## config.mk

```make
export PLATFORM = ihp-sg13g2
export DESIGN_NAME = solver_scheduler_flat
export DESIGN_NICKNAME = d
export VERILOG_FILES = /design/src/rtl/solver_scheduler_if.sv /design/src/rtl/solver_scheduler.sv /design/src/flat_wrapper.sv
export SDC_FILE = /design/constraint.sdc
export NUM_CORES = 1
export LEC_CHECK = 0
export BUFFER_PORTS_ARGS = -buffer_cell sg13g2_buf_2
export CAP_MARGIN = 0
export CORE_AREA = 30 30 243 246
export CTS_CLUSTER_DIAMETER = 40
export DETAILED_ROUTE_END_ITERATION = 7
export DIE_AREA = 0 0 273 276
export GPL_TIMING_DRIVEN = 0
export PLACE_DENSITY = 0.81
export SLEW_MARGIN = 0
export SYNTH_ARGS = -nofsm -noshare
export SYNTH_HDL_FRONTEND = slang
export SYNTH_SLANG_ARGS = --single-unit
export TNS_END_PERCENT = 10
```

## constraint.sdc

```tcl
create_clock -name Clk -period 8 [get_ports Clk]
set_input_delay 1.2 -clock Clk [delete_from_list [all_inputs] [get_ports Clk]]
set_output_delay 1.2 -clock Clk [all_outputs]
set_load 0.01 [all_outputs]
```

## src/rtl/solver_scheduler_if.sv

```systemverilog
// Request/response/operand bundle between the two requesters, the scheduler
// and the shared Solver.
//   slave  : scheduler side (accepts requests, drives operands and responses)
//   master : requester/Solver side
// Parameters: RAW_W plaintext width, ENC_W ciphertext width, CNT_W job counter width.
interface solver_scheduler_if #(
  parameter int unsigned RAW_W = 60,
  parameter int unsigned ENC_W = 78,
  parameter int unsigned CNT_W = 16
);
  logic             enc_req_valid;
  logic             enc_req_ready;
  logic [RAW_W-1:0] enc_req_data;
  logic             dec_req_valid;
  logic             dec_req_ready;
  logic [ENC_W-1:0] dec_req_data;
  logic [RAW_W-1:0] sol_data_raw;
  logic [ENC_W-1:0] sol_data_enc;
  logic [ENC_W-1:0] sol_out_enc;
  logic [RAW_W-1:0] sol_out_raw;
  logic             enc_rsp_valid;
  logic             enc_rsp_ready;
  logic [ENC_W-1:0] enc_rsp_data;
  logic             dec_rsp_valid;
  logic             dec_rsp_ready;
  logic [RAW_W-1:0] dec_rsp_data;
  logic             busy;
  logic [CNT_W-1:0] done_cnt;

  modport slave (
    input  enc_req_valid, enc_req_data, dec_req_valid, dec_req_data,
    input  sol_out_enc, sol_out_raw, enc_rsp_ready, dec_rsp_ready,
    output enc_req_ready, dec_req_ready, sol_data_raw, sol_data_enc,
    output enc_rsp_valid, enc_rsp_data, dec_rsp_valid, dec_rsp_data,
    output busy, done_cnt
  );

  modport master (
    output enc_req_valid, enc_req_data, dec_req_valid, dec_req_data,
    output sol_out_enc, sol_out_raw, enc_rsp_ready, dec_rsp_ready,
    input  enc_req_ready, dec_req_ready, sol_data_raw, sol_data_enc,
    input  enc_rsp_valid, enc_rsp_data, dec_rsp_valid, dec_rsp_data,
    input  busy, done_cnt
  );
endinterface

```

## src/rtl/solver_scheduler.sv

```systemverilog
// solver_scheduler: shares one Solver between an encrypt and a decrypt requester.
// Arbitrates in IDLE, loads the Solver operand register, waits SOLVER_LAT cycles
// for the Solver outputs to settle, captures the result and holds it on the
// matching response channel until it is consumed. One job in flight.
// Ports:
//   Clk  rising-edge clock
//   Rst  asynchronous active-high reset
//   bus  solver_scheduler_if.slave: enc/dec request and response handshakes,
//        Solver operand outputs and result inputs, busy, done_cnt
// Configuration macro: SCHED_ROUND_ROBIN_EN -- when defined, simultaneous
//   requests alternate against the last granted channel; otherwise encrypt
//   always wins ties.
module solver_scheduler #(
  parameter int unsigned RAW_W      = 60,
  parameter int unsigned ENC_W      = 78,
  parameter int unsigned SOLVER_LAT = 4,
  parameter int unsigned CNT_W      = 16
) (
  input logic               Clk,
  input logic               Rst,
  solver_scheduler_if.slave bus
);
  localparam int unsigned LAT_W = (SOLVER_LAT > 1) ? $clog2(SOLVER_LAT) : 1;
  localparam logic OP_ENC = 1'b0;
  localparam logic OP_DEC = 1'b1;

  typedef enum logic [1:0] {
    S_IDLE = 2'd0,
    S_WAIT = 2'd1,
    S_RESP = 2'd2
  } stateT;

  stateT            state, stateNext;
  logic [LAT_W-1:0] cnt, cntNext;
  logic             curOp, curOpNext;
  logic             lastGrant, lastGrantNext;
  logic [RAW_W-1:0] solRaw, solRawNext;
  logic [ENC_W-1:0] solEnc, solEncNext;
  logic [ENC_W-1:0] encRspData, encRspDataNext;
  logic [RAW_W-1:0] decRspData, decRspDataNext;
  logic [CNT_W-1:0] doneCnt, doneCntNext;
  logic             encRspValid, encRspValidNext;
  logic             decRspValid, decRspValidNext;
  logic             busyQ, busyNext;
  logic             encReqReady, decReqReady;
  logic             grantEnc, grantDec, rspFire;

  // Arbitration winner among the currently valid requesters
`ifdef SCHED_ROUND_ROBIN_EN
  assign grantEnc = bus.enc_req_valid && (!bus.dec_req_valid || (lastGrant == OP_DEC));
`else
  assign grantEnc = bus.enc_req_valid;
`endif
  assign grantDec = bus.dec_req_valid && !grantEnc;

  assign rspFire = (curOp == OP_ENC) ? (encRspValid && bus.enc_rsp_ready)
                                     : (decRspValid && bus.dec_rsp_ready);

  // State and datapath registers
  always_ff @(posedge Clk or posedge Rst) begin
    if (Rst) begin
      state       <= S_IDLE;
      cnt         <= '0;
      curOp       <= OP_ENC;
      lastGrant   <= OP_DEC;
      solRaw      <= '0;
      solEnc      <= '0;
      encRspData  <= '0;
      decRspData  <= '0;
      doneCnt     <= '0;
      encRspValid <= 1'b0;
      decRspValid <= 1'b0;
      busyQ       <= 1'b0;
    end else begin
      state       <= stateNext;
      cnt         <= cntNext;
      curOp       <= curOpNext;
      lastGrant   <= lastGrantNext;
      solRaw      <= solRawNext;
      solEnc      <= solEncNext;
      encRspData  <= encRspDataNext;
      decRspData  <= decRspDataNext;
      doneCnt     <= doneCntNext;
      encRspValid <= encRspValidNext;
      decRspValid <= decRspValidNext;
      busyQ       <= busyNext;
    end
  end

  // Next-state, next-data and request-ready logic
  always_comb begin
    stateNext      = state;
    cntNext        = cnt;
    curOpNext      = curOp;
    lastGrantNext  = lastGrant;
    solRawNext     = solRaw;
    solEncNext     = solEnc;
    encRspDataNext = encRspData;
    decRspDataNext = decRspData;
    doneCntNext    = doneCnt;
    encReqReady    = 1'b0;
    decReqReady    = 1'b0;

    case (state)
      S_IDLE: begin
        encReqReady = grantEnc;
        decReqReady = grantDec;
        if (grantEnc) begin
          solRawNext = bus.enc_req_data;
          curOpNext  = OP_ENC;
          cntNext    = LAT_W'(SOLVER_LAT - 1);
          stateNext  = S_WAIT;
        end else if (grantDec) begin
          solEncNext = bus.dec_req_data;
          curOpNext  = OP_DEC;
          cntNext    = LAT_W'(SOLVER_LAT - 1);
          stateNext  = S_WAIT;
        end
      end
      S_WAIT: begin
        if (cnt == '0) begin
          if (curOp == OP_ENC) encRspDataNext = bus.sol_out_enc;
          else                 decRspDataNext = bus.sol_out_raw;
          stateNext = S_RESP;
        end else begin
          cntNext = cnt - LAT_W'(1);
        end
      end
      S_RESP: begin
        if (rspFire) begin
          doneCntNext   = doneCnt + CNT_W'(1);
          lastGrantNext = curOp;
          stateNext     = S_IDLE;
        end
      end
      default: stateNext = S_IDLE;
    endcase
  end

  // Status flags registered from the next state so they line up with it
  assign busyNext        = (stateNext != S_IDLE);
  assign encRspValidNext = (stateNext == S_RESP) && (curOpNext == OP_ENC);
  assign decRspValidNext = (stateNext == S_RESP) && (curOpNext == OP_DEC);

  assign bus.enc_req_ready = encReqReady;
  assign bus.dec_req_ready = decReqReady;
  assign bus.sol_data_raw  = solRaw;
  assign bus.sol_data_enc  = solEnc;
  assign bus.enc_rsp_valid = encRspValid;
  assign bus.enc_rsp_data  = encRspData;
  assign bus.dec_rsp_valid = decRspValid;
  assign bus.dec_rsp_data  = decRspData;
  assign bus.busy          = busyQ;
  assign bus.done_cnt      = doneCnt;
endmodule

```

## src/flat_wrapper.sv

```systemverilog
// flat-port wrapper written by rule: the top's interface ports become plain ports
module solver_scheduler_flat 
#(
  parameter int unsigned RAW_W      = 60,
  parameter int unsigned ENC_W      = 78,
  parameter int unsigned SOLVER_LAT = 4,
  parameter int unsigned CNT_W      = 16
)
  (Clk, Rst, bus_enc_req_valid, bus_enc_req_data, bus_dec_req_valid, bus_dec_req_data, bus_sol_out_enc, bus_sol_out_raw, bus_enc_rsp_ready, bus_dec_rsp_ready, bus_enc_req_ready, bus_dec_req_ready, bus_sol_data_raw, bus_sol_data_enc, bus_enc_rsp_valid, bus_enc_rsp_data, bus_dec_rsp_valid, bus_dec_rsp_data, bus_busy, bus_done_cnt);
  solver_scheduler_if #(.RAW_W(RAW_W), .ENC_W(ENC_W), .CNT_W(CNT_W)) bus_i ();
  input logic Clk;
  input logic Rst;
  input wire logic [$bits(bus_i.enc_req_valid)-1:0] bus_enc_req_valid;
  input wire logic [$bits(bus_i.enc_req_data)-1:0] bus_enc_req_data;
  input wire logic [$bits(bus_i.dec_req_valid)-1:0] bus_dec_req_valid;
  input wire logic [$bits(bus_i.dec_req_data)-1:0] bus_dec_req_data;
  input wire logic [$bits(bus_i.sol_out_enc)-1:0] bus_sol_out_enc;
  input wire logic [$bits(bus_i.sol_out_raw)-1:0] bus_sol_out_raw;
  input wire logic [$bits(bus_i.enc_rsp_ready)-1:0] bus_enc_rsp_ready;
  input wire logic [$bits(bus_i.dec_rsp_ready)-1:0] bus_dec_rsp_ready;
  output wire logic [$bits(bus_i.enc_req_ready)-1:0] bus_enc_req_ready;
  output wire logic [$bits(bus_i.dec_req_ready)-1:0] bus_dec_req_ready;
  output wire logic [$bits(bus_i.sol_data_raw)-1:0] bus_sol_data_raw;
  output wire logic [$bits(bus_i.sol_data_enc)-1:0] bus_sol_data_enc;
  output wire logic [$bits(bus_i.enc_rsp_valid)-1:0] bus_enc_rsp_valid;
  output wire logic [$bits(bus_i.enc_rsp_data)-1:0] bus_enc_rsp_data;
  output wire logic [$bits(bus_i.dec_rsp_valid)-1:0] bus_dec_rsp_valid;
  output wire logic [$bits(bus_i.dec_rsp_data)-1:0] bus_dec_rsp_data;
  output wire logic [$bits(bus_i.busy)-1:0] bus_busy;
  output wire logic [$bits(bus_i.done_cnt)-1:0] bus_done_cnt;
  assign bus_i.enc_req_valid = bus_enc_req_valid;
  assign bus_i.enc_req_data = bus_enc_req_data;
  assign bus_i.dec_req_valid = bus_dec_req_valid;
  assign bus_i.dec_req_data = bus_dec_req_data;
  assign bus_i.sol_out_enc = bus_sol_out_enc;
  assign bus_i.sol_out_raw = bus_sol_out_raw;
  assign bus_i.enc_rsp_ready = bus_enc_rsp_ready;
  assign bus_i.dec_rsp_ready = bus_dec_rsp_ready;
  assign bus_enc_req_ready = bus_i.enc_req_ready;
  assign bus_dec_req_ready = bus_i.dec_req_ready;
  assign bus_sol_data_raw = bus_i.sol_data_raw;
  assign bus_sol_data_enc = bus_i.sol_data_enc;
  assign bus_enc_rsp_valid = bus_i.enc_rsp_valid;
  assign bus_enc_rsp_data = bus_i.enc_rsp_data;
  assign bus_dec_rsp_valid = bus_i.dec_rsp_valid;
  assign bus_dec_rsp_data = bus_i.dec_rsp_data;
  assign bus_busy = bus_i.busy;
  assign bus_done_cnt = bus_i.done_cnt;
  solver_scheduler #(.RAW_W(RAW_W), .ENC_W(ENC_W), .SOLVER_LAT(SOLVER_LAT), .CNT_W(CNT_W)) u_core (.Clk(Clk), .Rst(Rst), .bus(bus_i));
endmodule
```

## ihp-sg13g2_excerpts/config.mk

```make
# Excerpt of ihp-sg13g2/config.mk
# The design's config.mk overrides what is set with ?=.
export DONT_USE_CELLS += \
sg13g2_lgcp_1 \
sg13g2_sighold \
sg13g2_slgcp_1 \
sg13g2_dfrbp_2
export IO_PLACER_V ?= Metal2
export IO_PLACER_H ?= Metal3
export CORE_MARGIN ?= 17.5
export PLACE_DENSITY ?= 0.65
export MIN_ROUTING_LAYER    ?= Metal2
export MAX_ROUTING_LAYER    ?= Metal5
```

## ihp-sg13g2_excerpts/tech.lef

```lef
# Excerpt of ihp-sg13g2/lef/sg13g2_tech.lef
LAYER Metal1
  TYPE ROUTING ;
  DIRECTION HORIZONTAL ;
  PITCH 0.42 ;
  WIDTH 0.16 ;
END Metal1
LAYER Metal2
  TYPE ROUTING ;
  DIRECTION VERTICAL ;
  PITCH 0.48 ;
  WIDTH 0.20 ;
END Metal2
LAYER Metal3
  TYPE ROUTING ;
  DIRECTION HORIZONTAL ;
  PITCH 0.42 ;
  WIDTH 0.20 ;
END Metal3
LAYER Metal4
  TYPE ROUTING ;
  DIRECTION VERTICAL ;
  PITCH 0.48 ;
  WIDTH 0.20 ;
END Metal4
LAYER Metal5
  TYPE ROUTING ;
  DIRECTION HORIZONTAL ;
  PITCH 0.42 ;
  WIDTH 0.20 ;
END Metal5
# Excerpt of ihp-sg13g2/lef/sg13g2_stdcell.lef
SITE CoreSite
  CLASS CORE ;
  SIZE 0.48 BY 3.78 ;
END CoreSite
```

## ihp-sg13g2_excerpts/setRC.tcl

```tcl
# Excerpt of ihp-sg13g2/setRC.tcl
# Resistance in kohm and capacitance in pF, per um of wire. Final timing uses extracted values instead.
set_layer_rc -layer Metal2 -resistance 2.53519E-03 -capacitance 1.69121E-04
set_layer_rc -layer Metal3 -resistance 1.54329E-03 -capacitance 1.82832E-04
set_layer_rc -layer Metal4 -resistance 6.31424E-04 -capacitance 1.66454E-04
set_layer_rc -layer Metal5 -resistance 6.84051E-04 -capacitance 8.57431E-05
set_wire_rc -signal -resistance 2.07259E-03 -capacitance 1.73072E-04
set_wire_rc -clock -resistance 2.48603E-03 -capacitance 1.44812E-04
```

## ihp-sg13g2_excerpts/cells.lib

```liberty
/* Excerpt of the cell library that the flow read, with its values unchanged. It holds, for a
   selection of cell families, the type with the most instances after synthesis of run 1. Some cells
   of the worst setup path after synthesis of run 1 are included. Some of that path's arcs have
   their delay table, with only the index points near the path's slews and loads. Everything else is
   left out. */
/* ihp-sg13g2/lib/sg13g2_stdcell_typ_1p20V_25C.lib */
library (sg13g2_stdcell_typ_1p20V_25C) {
  delay_model : table_lookup;
  capacitive_load_unit (1,pf);
  leakage_power_unit : "1pW";
  time_unit : "1ns";
  voltage_unit : "1V";
  input_threshold_pct_fall : 50;
  input_threshold_pct_rise : 50;
  nom_temperature : 25;
  nom_voltage : 1.2;
  output_threshold_pct_fall : 50;
  output_threshold_pct_rise : 50;
  slew_lower_threshold_pct_fall : 20;
  slew_lower_threshold_pct_rise : 20;
  slew_upper_threshold_pct_fall : 80;
  slew_upper_threshold_pct_rise : 80;
  operating_conditions (sg13g2_stdcell_typ_1p20V_25C) {
    process : 1;
    temperature : 25;
    voltage : 1.2;
  }
  lu_table_template (TIMING_DELAY_7x7ds1) {
    variable_1 : input_net_transition;
    variable_2 : total_output_net_capacitance;
  }
  cell (sg13g2_buf_16) {
    area : 45.36;
    pin (X) {
      direction : "output";
      function : "A";
      timing () {
        related_pin : "A";
        timing_sense : positive_unate;
        timing_type : combinational;
        cell_fall (TIMING_DELAY_7x7ds1) {
          index_1 ("0.0186, 0.0966");
          index_2 ("0.001, 0.3744, 0.624");
          values ( \
            "0.0631229, 0.12956, 0.165312", \
            "0.100157, 0.167888, 0.203552" \
          );
        }
      }
    }
    pin (A) {
      direction : "input";
      capacitance : 0.0170499;
    }
  }
  cell (sg13g2_buf_8) {
    area : 23.5872;
    cell_leakage_power : 692.69;
    pin (X) {
      direction : "output";
      function : "A";
    }
    pin (A) {
      direction : "input";
      capacitance : 0.00856578;
    }
  }
  cell (sg13g2_dfrbpq_1) {
    area : 48.9888;
    cell_leakage_power : 510.516;
    pin (Q) {
      direction : "output";
      function : "IQ";
    }
    pin (CLK) {
      direction : "input";
      capacitance : 0.00276968;
    }
    pin (D) {
      direction : "input";
      capacitance : 0.00141962;
    }
    pin (RESET_B) {
      direction : "input";
      capacitance : 0.00508666;
    }
    ff (IQ,IQN) {
      clear : "RESET_B'";
      clocked_on : "CLK";
      next_state : "D";
    }
  }
  cell (sg13g2_inv_1) {
    area : 5.4432;
    pin (Y) {
      direction : "output";
      function : "!(A)";
      timing () {
        related_pin : "A";
        timing_sense : negative_unate;
        timing_type : combinational;
        cell_rise (TIMING_DELAY_7x7ds1) {
          index_1 ("0.0186, 0.0966");
          index_2 ("0.001, 0.0234, 0.039");
          values ( \
            "0.0205647, 0.0848969, 0.128137", \
            "0.0398334, 0.127379, 0.172342" \
          );
        }
      }
    }
    pin (A) {
      direction : "input";
      capacitance : 0.00286745;
    }
  }
  cell (sg13g2_mux2_1) {
    area : 18.144;
    cell_leakage_power : 246.339;
    pin (X) {
      direction : "output";
      function : "(!S*A0)+(S*A1)";
    }
    pin (A0) {
      direction : "input";
      capacitance : 0.00278055;
    }
    pin (A1) {
      direction : "input";
      capacitance : 0.00288461;
    }
    pin (S) {
      direction : "input";
      capacitance : 0.00505031;
    }
  }
  cell (sg13g2_nand2_2) {
    area : 10.8864;
    pin (Y) {
      direction : "output";
      function : "!(A*B)";
      timing () {
        related_pin : "A";
        timing_sense : negative_unate;
        timing_type : combinational;
        cell_fall (TIMING_DELAY_7x7ds1) {
          index_1 ("0.0186, 0.0966");
          index_2 ("0.001, 0.0468, 0.078");
          values ( \
            "0.027759, 0.128487, 0.194985", \
            "0.0486642, 0.169885, 0.237191" \
          );
        }
      }
    }
    pin (A) {
      direction : "input";
      capacitance : 0.00559162;
    }
    pin (B) {
      direction : "input";
      capacitance : 0.00571313;
    }
  }
  cell (sg13g2_nand3_1) {
    area : 9.072;
    cell_leakage_power : 87.1848;
    pin (Y) {
      direction : "output";
      function : "!(A*B*C)";
    }
    pin (A) {
      direction : "input";
      capacitance : 0.00287977;
    }
    pin (B) {
      direction : "input";
      capacitance : 0.00300949;
    }
    pin (C) {
      direction : "input";
      capacitance : 0.00297917;
    }
  }
  cell (sg13g2_or2_2) {
    area : 10.8864;
    pin (X) {
      direction : "output";
      function : "(A+B)";
      timing () {
        related_pin : "B";
        timing_sense : positive_unate;
        timing_type : combinational;
        cell_fall (TIMING_DELAY_7x7ds1) {
          index_1 ("0.0186, 0.0966");
          index_2 ("0.001, 0.0468");
          values ( \
            "0.114227, 0.192783", \
            "0.148559, 0.22736" \
          );
        }
      }
    }
    pin (A) {
      direction : "input";
      capacitance : 0.00245609;
    }
    pin (B) {
      direction : "input";
      capacitance : 0.00228363;
    }
  }
  cell (sg13g2_xnor2_1) {
    area : 14.5152;
    cell_leakage_power : 194.767;
    pin (Y) {
      direction : "output";
      function : "!(A^B)";
    }
    pin (A) {
      direction : "input";
      capacitance : 0.00562179;
    }
    pin (B) {
      direction : "input";
      capacitance : 0.00508831;
    }
  }
}
```

Cells and area after synthesis of run 1, for the excerpt's cell types
- cells by type (cell ; count ; total area (µm²)):
    dfrbpq_1 ; 300 ; 14696.6
    mux2_1 ; 267 ; 4844.4
    xnor2_1 ; 15 ; 217.7
    buf_8 ; 14 ; 330.2
    nand3_1 ; 12 ; 108.9
    inv_1 ; 9 ; 49.0
    buf_16 ; 8 ; 362.9
    nand2_2 ; 2 ; 21.8
    or2_2 ; 1 ; 10.9
    other types (23) ; 63 ; 743.9
    all cells ; 691 ; 21386.3

Slew, load and delay along the worst setup path after synthesis of run 1
No wires, ideal clock.
- path kind: in2out
- arrival at the input port: 1.2000 ns
- arcs (cell ; arc ; edge in and out ; slew at the input (ns) ; load (pF) ; cell delay (ns) ; arrival at the output (ns)):
    nand2_2 ; A->Y ; rise->fall ; 0.0000 ; 0.0050 ; 0.0311 ; 1.2311
    or2_2 ; B->X ; fall->fall ; 0.0311 ; 0.0168 ; 0.1468 ; 1.3779
    buf_16 ; A->X ; fall->fall ; 0.0536 ; 0.0673 ; 0.0916 ; 1.4695
    buf_16 ; A->X ; fall->fall ; 0.0295 ; 0.0617 ; 0.0791 ; 1.5487
    buf_16 ; A->X ; fall->fall ; 0.0278 ; 0.0478 ; 0.0758 ; 1.6245
    inv_1 ; A->Y ; fall->rise ; 0.0252 ; 0.0100 ; 0.0488 ; 1.6733
- arrival: 1.6733 ns
- required time: 6.8000 ns
- setup slack: 5.1267 ns

==> key figures, run 1 <==
Outcome
  • Run status: completed

Logic synthesis
  • Post-synthesis mux area share: 0.235
  • Distinct cells, synth: 32
  • Xor/xnor share of the synthesized area: 0.0109
  • Cells after synthesis: 691
  • Synth warn: 1
  • Primary FF master, synth: dfrbpq_1
  • Synth Register Bits: 300
  • Simple-gate share of the synthesized area: 0.0212
  • Compound-Gate Fraction of Synth Area: 0.00373
  • Syn nets: 973
  • Main combinational cell family by area after synthesis: multiplexers
  • Mapped cell area: 21,400 sq um
  • Mean Syn Cell Area: 30.9 sq um
  • Part of the Yosys area used for sequential elements: 0.687

Floorplanning
  • FP Rows: 57
  • Core Footprint: 45,800 sq um
  • Top Ports: 579
  • Die W: 273 microns
  • Well-Tap Cells: 0
  • Die Height: 276 microns
  • Initial Utilization: 0.467
  • Die area: 75,300 sq um

STA
  • Final setup violating endpoints: 0
  • Tmin final: 3560 ps
  • RSZ-0062 raised after global routing: no
  • Max Freq: 281 MHz
  • Clock Skew: 11.9 ps
  • Final Cycle Share: 0.445
  • Max-fanout violation count: 0
  • Slew Limit Fails: 0
  • Slew @ Worst Pin: 317 ps
  • Final hold violation count: 0
  • WHS: 290 ps
  • Headroom to the max-slew limit: 0.873
  • TNS Setup: 0 ps

Clock network
  • Root Buffer: buf_8
  • TritonCTS Buffers: 59
  • Clock Tree Buf Depth: 3
  • CTS tree: done
  • Clock transition at path regs: 30 ps
  • Hold-fix buffers at CTS: 0
  • Post-cts resize count: 0
  • Clock sinks: 300
  • H-tree levels: 3
  • Worst skew pair latency: 330 ps
  • Postcts setup bufs: 0

Final layout
  • Layout cell share with drive strength beyond 1: 0.500
  • Final net count: 1,694
  • Area Growth Syn to Fin: 43.1%
  • Non-filler instance count after layout: 1,451
  • # diodes: 0

Routing
  • DRC: 0
  • Total length of routed wires: 61,400 microns
  • Antenna-violating nets left: 0
  • First-pass iteration count of the detailed router: 4
  • Initial DRC count: 390
  • Vias per cell: 5.72
  • Via Count: 8,299
  • Routed wire length per instance: 42.3 microns

Placement
  • PortBufs: 578
  • Dpl cells: 1,351
  • HPWL Detailed: 51,400 microns
  • GPL Wtd Cong: 0.643

Min path
  • Min-delay src: u_core.bus.done_cnt[15]$_DFFE_PP0P_
  • Hold Path Cell Cnt: 1
  • Worst min-delay path class: reg2reg

Global routing
  • Largest net degree at the start of global routing: 9
  • Vias in the first global route: 9,136
  • Global-route usage over all layers: 0.102
  • Global route total overflow: 0
  • Initial antenna violation count: 0
  • Global-route wire length before repair: 83,000 microns

Critical path
  • Crit path from: bus_dec_req_valid
  • WP data required: 6800 ps
  • R2r startpoint: u_core.state[1]$_DFF_PP0_
  • Slowest stage delay, CP: 210 ps
  • Crit-path most repeated cell: buf_16
  • CP startpoint kind: input pin
  • Critical-path cell list: buf_2, nand2_2, or2_2, buf_16, buf_16, buf_1, buf_16, buf_1, inv_1, buf_2
  • Worst r2r path cells: 10
  • CP max FO: 8
  • Data arrival time of the worst path: 2360 ps
  • CP endpoint kind: output pin
  • Slowest CP cell: buf_1
  • Critical path class: in2out

Power
  • Peak supply drop: 0.00228 V
  • Pwr Density: 220 nW/um^2
  • Leak Pwr: 1260 nW

Run
  • Max cap viols: 0
final cells by class:
| type | count | area (sq um) |
|---|---|---|
| Clock inverter | 19 | 140 |
| Fill cell | 1988 | 15200 |
| Inverter | 9 | 49.0 |
| Multi-Input combinational cell | 346 | 5790 |
| Sequential cell | 300 | 14700 |
| Timing Repair Buffer | 660 | 5840 |
| Clock buffer | 81 | 3240 |
| Buffer | 36 | 851 |
kinds of logic (layout without fill, tap and decap cells):
group	count (synthesis)	after routing
AOI/OAI and AO/OA	7	7
buffers and inverters	45	805
xor gates and xnor gates	16	16
DFF	300	300
muxes	276	276
and+or+nand+nor	47	47
metal layers:
metal   wire (microns)  up-vias  track usage
Metal4            1410        0      0.00216
Metal1               -     4176            -
Metal2           32700     3999        0.253
Metal5               0        -            0
Metal3           27400      124        0.163
stage by stage:
step                power (mW)  instance area (sq um)  setup slack, ps  utilization
floorplan                 4.07                  21400             1530            -
global placement          4.90                  26600             -265        0.581
detailed placement        4.91                  27200             4430        0.594
CTS                       6.75                  30600             4420        0.668
global route              6.93                  30600             4330        0.668
finish                    6.72                  30600             4440        0.668
registers in the layout, summed over array words and instances (netlist names):
register and count:
u_core.bus.enc_rsp_data 78, u_core.bus.sol_data_enc 78, u_core.bus.dec_rsp_data 60, u_core.bus.sol_data_raw 60, u_core.bus.done_cnt 16, u_core.cnt 2
u_core.state 2, u_core.bus.busy 1, u_core.bus.dec_rsp_valid 1, u_core.bus.enc_rsp_valid 1, u_core.curOp 1
critical path, delay by kind of cell:
family / cells / cell delay [ps]
AND/OR/NAND/NOR: 2 / 220
buffers and inverters: 8 / 910
Yosys cell counts (2+ instances only):
| library cell | instances | share of area |
|---|---|---|
| nand2_1 | 8 | 0.0027 |
| or2_1 | 2 | 0.00085 |
| buf_8 | 14 | 0.015 |
| xnor2_1 | 15 | 0.010 |
| nor3_2 | 2 | 0.0015 |
| o21ai_1 | 2 | 0.00085 |
| mux2_1 | 267 | 0.23 |
| inv_1 | 9 | 0.0023 |
| nand2_2 | 2 | 0.0010 |
| buf_16 | 8 | 0.017 |
| mux2_2 | 9 | 0.0084 |
| nand3_1 | 12 | 0.0051 |
| buf_2 | 7 | 0.0030 |
| dfrbpq_1 | 300 | 0.69 |
| nor2_1 | 4 | 0.0014 |
| nand4_1 | 5 | 0.0025 |
| nor2_2 | 2 | 0.0010 |
| buf_4 | 6 | 0.0041 |
| and2_1 | 4 | 0.0017 |
worst paths after layout:
check                                                          end  slack [ps]
setup / recovery                                 bus_dec_req_ready        4440
hold / removal                 u_core.bus.done_cnt[15]$_DFFE_PP0P_         290
setup reg to reg           u_core.bus.enc_rsp_data[10]$_DFFE_PP0P_        6260
hold reg to reg                u_core.bus.done_cnt[15]$_DFFE_PP0P_         290
max in group asynchronous  u_core.bus.sol_data_enc[34]$_DFFE_PP0P_        5740
min in group asynchronous  u_core.bus.enc_rsp_data[56]$_DFFE_PP0P_        1430
placed cells by master, fill, tap and decap left out, types with 3 or more instances in the layout:
cell,instances
nor2_1,4
mux2_1,267
dfrbpq_1,300
xnor2_1,15
buf_16,69
nand4_1,5
buf_4,6
and2_1,4
inv_2,11
nand3_1,12
buf_8,34
inv_4,3
buf_2,585
nand2_1,8
buf_1,83
inv_1,14
mux2_2,9
report_power, final:
part           switching (mW)  internal [mW]  total, mW
clock network           0.528           1.29       1.82
registers               0.250           3.01       3.26
logic                   0.717          0.921       1.64
total                    1.50           5.23       6.72
(Power assumes the default switching activity.)
==> inputs of run 2 (changes only) <==
==> constraint.sdc (replaced) <==
create_clock -name Clk -period 3.7 [get_ports Clk]
set_input_delay 0.555 -clock Clk [delete_from_list [all_inputs] [get_ports Clk]]
set_output_delay 0.555 -clock Clk [all_outputs]
set_load 0.01 [all_outputs]
==> run 2 against run 1 <==
  * Cell count rose by 0.28%
  * Total power rose by 120%
  * Critical path depth rose by 1
  * Clock power rose by 120%
  * Flip-flop and latch count did not move
  * Core utilization rose by 0.25 points
  * Sequential power rose by 120%
  * Hold slack got worse by 7.3 ps
  * Clock skew fell by 3.5 ps
==> key figures, run 2 (synthesis results as in run 1) <==
STA
  • Final Cycle Share: 0.649
  • WHS: 283 ps (-7.25 ps)
  • Clock Skew: 8.43 ps (-3.49 ps)
  • Slew Limit Fails: 0 (unchanged)
  • Max-fanout violation count: 0 (unchanged)
  • Headroom to the max-slew limit: 0.861 (-0.0121)
  • Max Freq: 416 MHz
  • RSZ-0062 raised after global routing: no
  • Tmin final: 2400 ps
  • Slew @ Worst Pin: 348 ps (+30.4 ps)
  • Final setup violating endpoints: 0 (unchanged)
  • Final hold violation count: 0 (unchanged)

Clock network
  • Clock sinks: 300 (unchanged)
  • Postcts setup bufs: 0 (unchanged)
  • Post-cts resize count: 0 (unchanged)
  • H-tree levels: 3 (unchanged)
  • Hold-fix buffers at CTS: 0 (unchanged)
  • CTS tree: done
  • Worst skew pair latency: 320 ps (about the same)
  • Clock Tree Buf Depth: 3 (unchanged)
  • Clock transition at path regs: 30 ps (about the same)
  • Root Buffer: buf_8
  • TritonCTS Buffers: 61 (+3.4%)

Power
  • Switching part of the total power: 0.223 (+0.000939)
  • Leak Pwr: 1270 nW (+0.67%)
  • Clock share of power: 0.276 (+0.005)
  • Pwr Density: 477 nW/um^2 (+120%)
  • Power share of the sequential group: 0.481 (-0.004)
  • Psw: 3.27 mW (+120%)
  • Peak supply drop: 0.00542 V (+140%)
  • Combinational fraction of design power: 0.243 (about the same)
  • Power Internal: 11.4 mW (+120%)
  • Overall power: 14.7 mW (+120%)

Routing
  • First-pass iteration count of the detailed router: 4 (unchanged)
  • Via Count: 8,398 (+1.2%)
  • Total length of routed wires: 62,200 microns (+1.2%)
  • Routed wire length per instance: 42.7 microns (+0.93%)
  • DRC: 0 (unchanged)
  • Initial DRC count: 476 (+22%)
  • Antenna-violating nets left: 0 (unchanged)
  • Vias per cell: 5.77 (+0.91%)

Floorplanning
  • Well-Tap Cells: 0 (unchanged)
  • Core Footprint: 45,800 sq um (unchanged)
  • Initial Utilization: 0.467 (unchanged)
  • Die Height: 276 microns (unchanged)
  • FP Rows: 57 (unchanged)
  • Die area: 75,300 sq um (unchanged)
  • Top Ports: 579 (unchanged)
  • Die W: 273 microns (unchanged)

Critical path
  • Crit path from: u_core.state[0]$_DFF_PP0_
  • Critical path class: reg2out
  • Buf/Inv on CP: 8 (unchanged)
  • Reg-to-Reg End: u_core.bus.enc_rsp_data[11]$_DFFE_PP0P_
  • Data arrival time of the worst path: 1850 ps (-510 ps)
  • CP Capture Point: bus_dec_req_ready
  • CP startpoint kind: flip-flop
  • Critical-path cell list: buf_16, nor2_2, nand2_2, or2_2, buf_16, buf_16, buf_1, buf_16, buf_1, inv_1, buf_2
  • Path length in cells of the critical path: 11 (+1)
  • WP data required: 3140 ps (-3660 ps)
  • Crit-path most repeated cell: buf_16
  • R2r startpoint: u_core.state[1]$_DFF_PP0_
  • Crit-path leading delay family: buffers and inverters
  • R2R setup slack: 1960 ps (-4300 ps)
  • Slowest CP cell: buf_1
  • CP endpoint kind: output pin
  • Worst r2r path cells: 10 (unchanged)
  • Slowest stage delay, CP: 210 ps (about the same)
  • CP max FO: 8 (unchanged)

Outcome
  • Run status: completed

Final layout
  • Most frequent cells in the layout: buf_2, dfrbpq_1, mux2_1
  • Final net count: 1,697 (+0.18%)
  • Most common cell after layout, fill and taps aside: buf_2
  • Multi-input combinational cell area: 5790 sq um (unchanged)
  • Area Growth Syn to Fin: 43.6%
  • Register area: 14,700 sq um (unchanged)
  • Fillers: 1,927 (-3.1%)
  • Layout cell share with drive strength beyond 1: 0.500 (about the same)
  • # diodes: 0 (unchanged)

Placement
  • HPWL Detailed: 51,200 microns (-0.48%)
  • PortBufs: 578 (unchanged)
  • GPL Wtd Cong: 0.639 (-0.53%)

Global routing
  • Initial antenna violation count: 0 (unchanged)
  • Global route total overflow: 0 (unchanged)
  • Global-route wire length before repair: 84,200 microns (+1.4%)
  • Largest net degree at the start of global routing: 9 (unchanged)
  • Global-route usage over all layers: 0.104 (+0.00150)
  • GRT Max-Usage Layer: Metal2
  • GRT Metal3 Usage: 0.162 (-0.000274)
  • GR Util Metal2: 0.261 (+0.00813)
  • Vias in the first global route: 9,204 (+0.74%)
  • GRT Metal4 Usage: 0.00108 (-0.00108)

Run
  • Max cap viols: 0 (unchanged)

Min path
  • Worst min-delay path class: reg2reg
## run 2: layout make-up
class / instances / share of cell area
Sequential cell: 300 / 0.478
Inverter: 9 / 0.00165
Multi-Input combinational cell: 346 / 0.188
Clock inverter: 20 / 0.00502
Buffer: 36 / 0.0277
Clock buffer: 83 / 0.108
Timing Repair Buffer: 661 / 0.190
## run 2: through the flow
stage          instances   util  instance area, sq um  setup TNS (ps)  setup slack [ps]
6_report            1455  0.670                 30700               0              1300
4_1_cts             1455  0.670                 30700               0              1260
5_1_grt             1455  0.670                 30700               0              1180
2_1_floorplan        691      -                 21400               0               381
3_3_place_gp        1269  0.581                 26600         -150780              -645
3_5_place_dp        1352  0.594                 27200               0              1390
## run 2: power by group through the flow
stage | clock [mW] | sequential, mW | combinational [mW]
4_1_cts | 4.07 | 7.06 | 3.59
5_1_grt | 4.19 | 7.17 | 3.77
2_1_floorplan | 0 | 7.31 | 1.44
3_3_place_gp | 0 | 7.07 | 3.44
3_5_place_dp | 0 | 7.05 | 3.56
6_report | 4.05 | 7.06 | 3.56
## run 2: metal layers
| metal | wire (microns) | share of wire |
|---|---|---|
| Metal5 | 0 | 0 |
| Metal4 | 1250 | 0.020 |
| Metal3 | 27400 | 0.44 |
| Metal2 | 33600 | 0.54 |
## run 2: how the worst min path moves through the flow
| stage | end | slack [ps] | cells past startpoint | startpoint |
|---|---|---|---|---|
| 2_1_floorplan | u_core.bus.done_cnt[15]$_DFFE_PP0P_ | 290 | 1 | u_core.bus.done_cnt[15]$_DFFE_PP0P_ |
| 3_3_place_gp | u_core.bus.done_cnt[15]$_DFFE_PP0P_ | 270 | 1 | u_core.bus.done_cnt[15]$_DFFE_PP0P_ |
| 3_5_place_dp | u_core.bus.done_cnt[15]$_DFFE_PP0P_ | 280 | 1 | u_core.bus.done_cnt[15]$_DFFE_PP0P_ |
| 4_1_cts | u_core.bus.done_cnt[15]$_DFFE_PP0P_ | 280 | 1 | u_core.bus.done_cnt[15]$_DFFE_PP0P_ |
| 5_1_grt | u_core.bus.done_cnt[15]$_DFFE_PP0P_ | 300 | 1 | u_core.bus.done_cnt[15]$_DFFE_PP0P_ |
| 6_report | u_core.bus.done_cnt[15]$_DFFE_PP0P_ | 280 | 1 | u_core.bus.done_cnt[15]$_DFFE_PP0P_ |
==> inputs of run 3 (changes only) <==
==> constraint.sdc (replaced) <==
create_clock -name Clk -period 2.4 [get_ports Clk]
set_input_delay 0.36 -clock Clk [delete_from_list [all_inputs] [get_ports Clk]]
set_output_delay 0.36 -clock Clk [all_outputs]
set_load 0.01 [all_outputs]
==> run 3 against run 2 <==
  * Clock power is 54% higher
  * Non-clock buffer count is 1 higher
  * First-iteration DRC count is 14% lower
  * Highest routed layer unchanged
==> key figures, run 3 (synthesis results as in run 1) <==
Final layout
  • Fillers: 1,918 (-0.47%)
  • Core Util, Final: 0.670 (unchanged)
  • Multi-input combinational cell area: 5790 sq um (unchanged)
  • Layout cell share with drive strength beyond 1: 0.499 (-0.00103)
  • Most frequent cells in the layout: buf_2, dfrbpq_1, mux2_1
  • Most common cell after layout, fill and taps aside: buf_2
  • # diodes: 0 (unchanged)
  • Final net count: 1,698 (+0.059%)
  • Register area: 14,700 sq um (unchanged)
  • Area Growth Syn to Fin: 43.6% (unchanged)

STA
  • Headroom to the max-slew limit: 0.870 (+0.00900)
  • Clock Skew: 14.9 ps (+6.43 ps)
  • Final hold violation count: 0 (unchanged)
  • Slew @ Worst Pin: 325 ps (-22.6 ps)
  • Final setup violating endpoints: 0 (unchanged)
  • Final Cycle Share: 0.888
  • Max-fanout violation count: 0 (unchanged)
  • RSZ-0062 raised after global routing: no
  • Slew Limit Fails: 0 (unchanged)
  • Tmin final: 2130 ps
  • Max Freq: 469 MHz

Clock network
  • Clock sinks: 300 (unchanged)
  • Clock transition at path regs: 30 ps (about the same)
  • Postcts setup bufs: 0 (unchanged)
  • TritonCTS Buffers: 61 (unchanged)
  • Hold-fix buffers at CTS: 0 (unchanged)
  • CTS tree: done
  • H-tree levels: 3 (unchanged)
  • Post-cts resize count: 0 (unchanged)
  • Clock Tree Buf Depth: 3 (unchanged)
  • Worst skew pair latency: 330 ps (about the same)
  • Root Buffer: buf_8

Floorplanning
  • Top Ports: 579 (unchanged)
  • Die W: 273 microns (unchanged)
  • FP Rows: 57 (unchanged)
  • Die area: 75,300 sq um (unchanged)
  • Core Footprint: 45,800 sq um (unchanged)
  • Well-Tap Cells: 0 (unchanged)
  • Initial Utilization: 0.467 (unchanged)
  • Die Height: 276 microns (unchanged)

Outcome
  • Run status: completed

Critical path
  • WP data required: 2040 ps (-1100 ps)
  • Crit path from: u_core.state[1]$_DFF_PP0_
  • R2R setup slack: 630 ps (-1330 ps)
  • Reg-to-Reg End: u_core.bus.enc_rsp_data[13]$_DFFE_PP0P_
  • CP Capture Point: bus_dec_req_ready
  • CP max FO: 8 (unchanged)
  • Data arrival time of the worst path: 1770 ps (-80 ps)
  • CP endpoint kind: output pin
  • CP startpoint kind: flip-flop
  • Worst r2r path cells: 10 (unchanged)
  • R2r startpoint: u_core.state[1]$_DFF_PP0_
  • Critical path class: reg2out

Placement
  • PortBufs: 578 (unchanged)
  • GPL Wtd Cong: 0.641 (+0.31%)
  • HPWL Detailed: 50,900 microns (-0.65%)

Routing
  • Routed wire length per instance: 41.9 microns (-1.9%)
  • Total length of routed wires: 61,100 microns (-1.8%)
  • Vias per cell: 5.71 (-1.1%)
  • Via Count: 8,308 (-1.1%)
  • Antenna-violating nets left: 0 (unchanged)
  • DRC: 0 (unchanged)
  • Initial DRC count: 407 (-14%)
  • First-pass iteration count of the detailed router: 4 (unchanged)

Power
  • Power Internal: 17.5 mW (+54%)
  • Pwr Density: 734 nW/um^2 (+54%)
  • Leak Pwr: 1270 nW (about the same)
  • Switching part of the total power: 0.222 (-0.00144)
  • Peak supply drop: 0.00845 V (+56%)
  • Overall power: 22.5 mW (+54%)
  • Clock share of power: 0.276 (about the same)
  • Psw: 5.00 mW (+53%)
  • Power share of the sequential group: 0.481 (about the same)
  • Combinational fraction of design power: 0.242 (about the same)

Global routing
  • Global-route usage over all layers: 0.102 (-0.00178)
  • Global route total overflow: 0 (unchanged)
  • Largest net degree at the start of global routing: 9 (unchanged)
  • Initial antenna violation count: 0 (unchanged)
  • Vias in the first global route: 9,139 (-0.71%)
  • Global-route wire length before repair: 82,700 microns (-1.8%)

Run
  • Max cap viols: 0 (unchanged)

Min path
  • Worst min-delay path class: in2reg
[run 3: changes by cell type in the layout (fill, tap and decap cells not counted)]
| cell | change |
|---|---|
| buf_1 | +1 |
| buf_16 | +1 |
| buf_8 | -2 |
| inv_1 | +1 |
| inv_2 | +3 |
| inv_4 | -3 |
[run 3: how the worst min path moves through the flow]
stage                                                          to  cells past startpoint  slack, ps                                start
final                     u_core.bus.enc_rsp_data[23]$_DFFE_PP0P_                      2        220                  bus_sol_out_enc[23]
after CTS                  u_core.bus.sol_data_enc[0]$_DFFE_PP0P_                      2        190                  bus_dec_req_data[0]
after floorplan               u_core.bus.done_cnt[15]$_DFFE_PP0P_                      1        290  u_core.bus.done_cnt[15]$_DFFE_PP0P_
after global placement        u_core.bus.done_cnt[15]$_DFFE_PP0P_                      1        270  u_core.bus.done_cnt[15]$_DFFE_PP0P_
after detailed placement      u_core.bus.done_cnt[15]$_DFFE_PP0P_                      1        280  u_core.bus.done_cnt[15]$_DFFE_PP0P_
after global routing      u_core.bus.sol_data_enc[56]$_DFFE_PP0P_                      2        180                 bus_dec_req_data[56]
[run 3: layout make-up]
| type | instances | share of cell area |
|---|---|---|
| flip-flops and latches | 300 | 0.478 |
| repair buffers | 662 | 0.191 |
| multi-input cells | 346 | 0.188 |
| clock buffers | 82 | 0.108 |
| plain buffers | 36 | 0.0277 |
| clock inverters | 21 | 0.00473 |
| inverters | 9 | 0.00177 |
[run 3: worst max-delay path: stages (launching register included)]
cell and delay, ps:
dfrbpq_1 200, buf_16 90, nor2_2 70, nand2_2 80, or2_2 160, buf_16 90
buf_16 70, buf_1 200, buf_16 140, buf_1 170, inv_1 60, buf_2 90
[run 3: routing by layer]
metal   GRT usage  wire length, microns  vias up
Metal4    0.00159                  1120        0
Metal5          0                     0        -
Metal2      0.253                 32500     4033
Metal3      0.162                 27400       88
Metal1          -                     -     4187
[run 3: stage by stage]
stage	TNS (ps)	worst slack, ps	cells	cell area (sq um)	hold slack [ps]
detailed placement	0	538	1353	27200	280
floorplan	0	523	691	21400	285
global placement	-10360	-104	1269	26600	272
CTS	0	213	1456	30700	192
finish	0	270	1456	30700	218
global route	0	109	1456	30700	175
[run 3: power by group through the flow]
stage	Sequential (mW)	Combinational, mW	Clock, mW
final	10.9	5.46	6.23
after global routing	11.0	5.79	6.43
after CTS	10.9	5.51	6.25
after detailed placement	10.9	5.50	0
after global placement	10.8	5.33	0
after floorplan	11.2	2.22	0
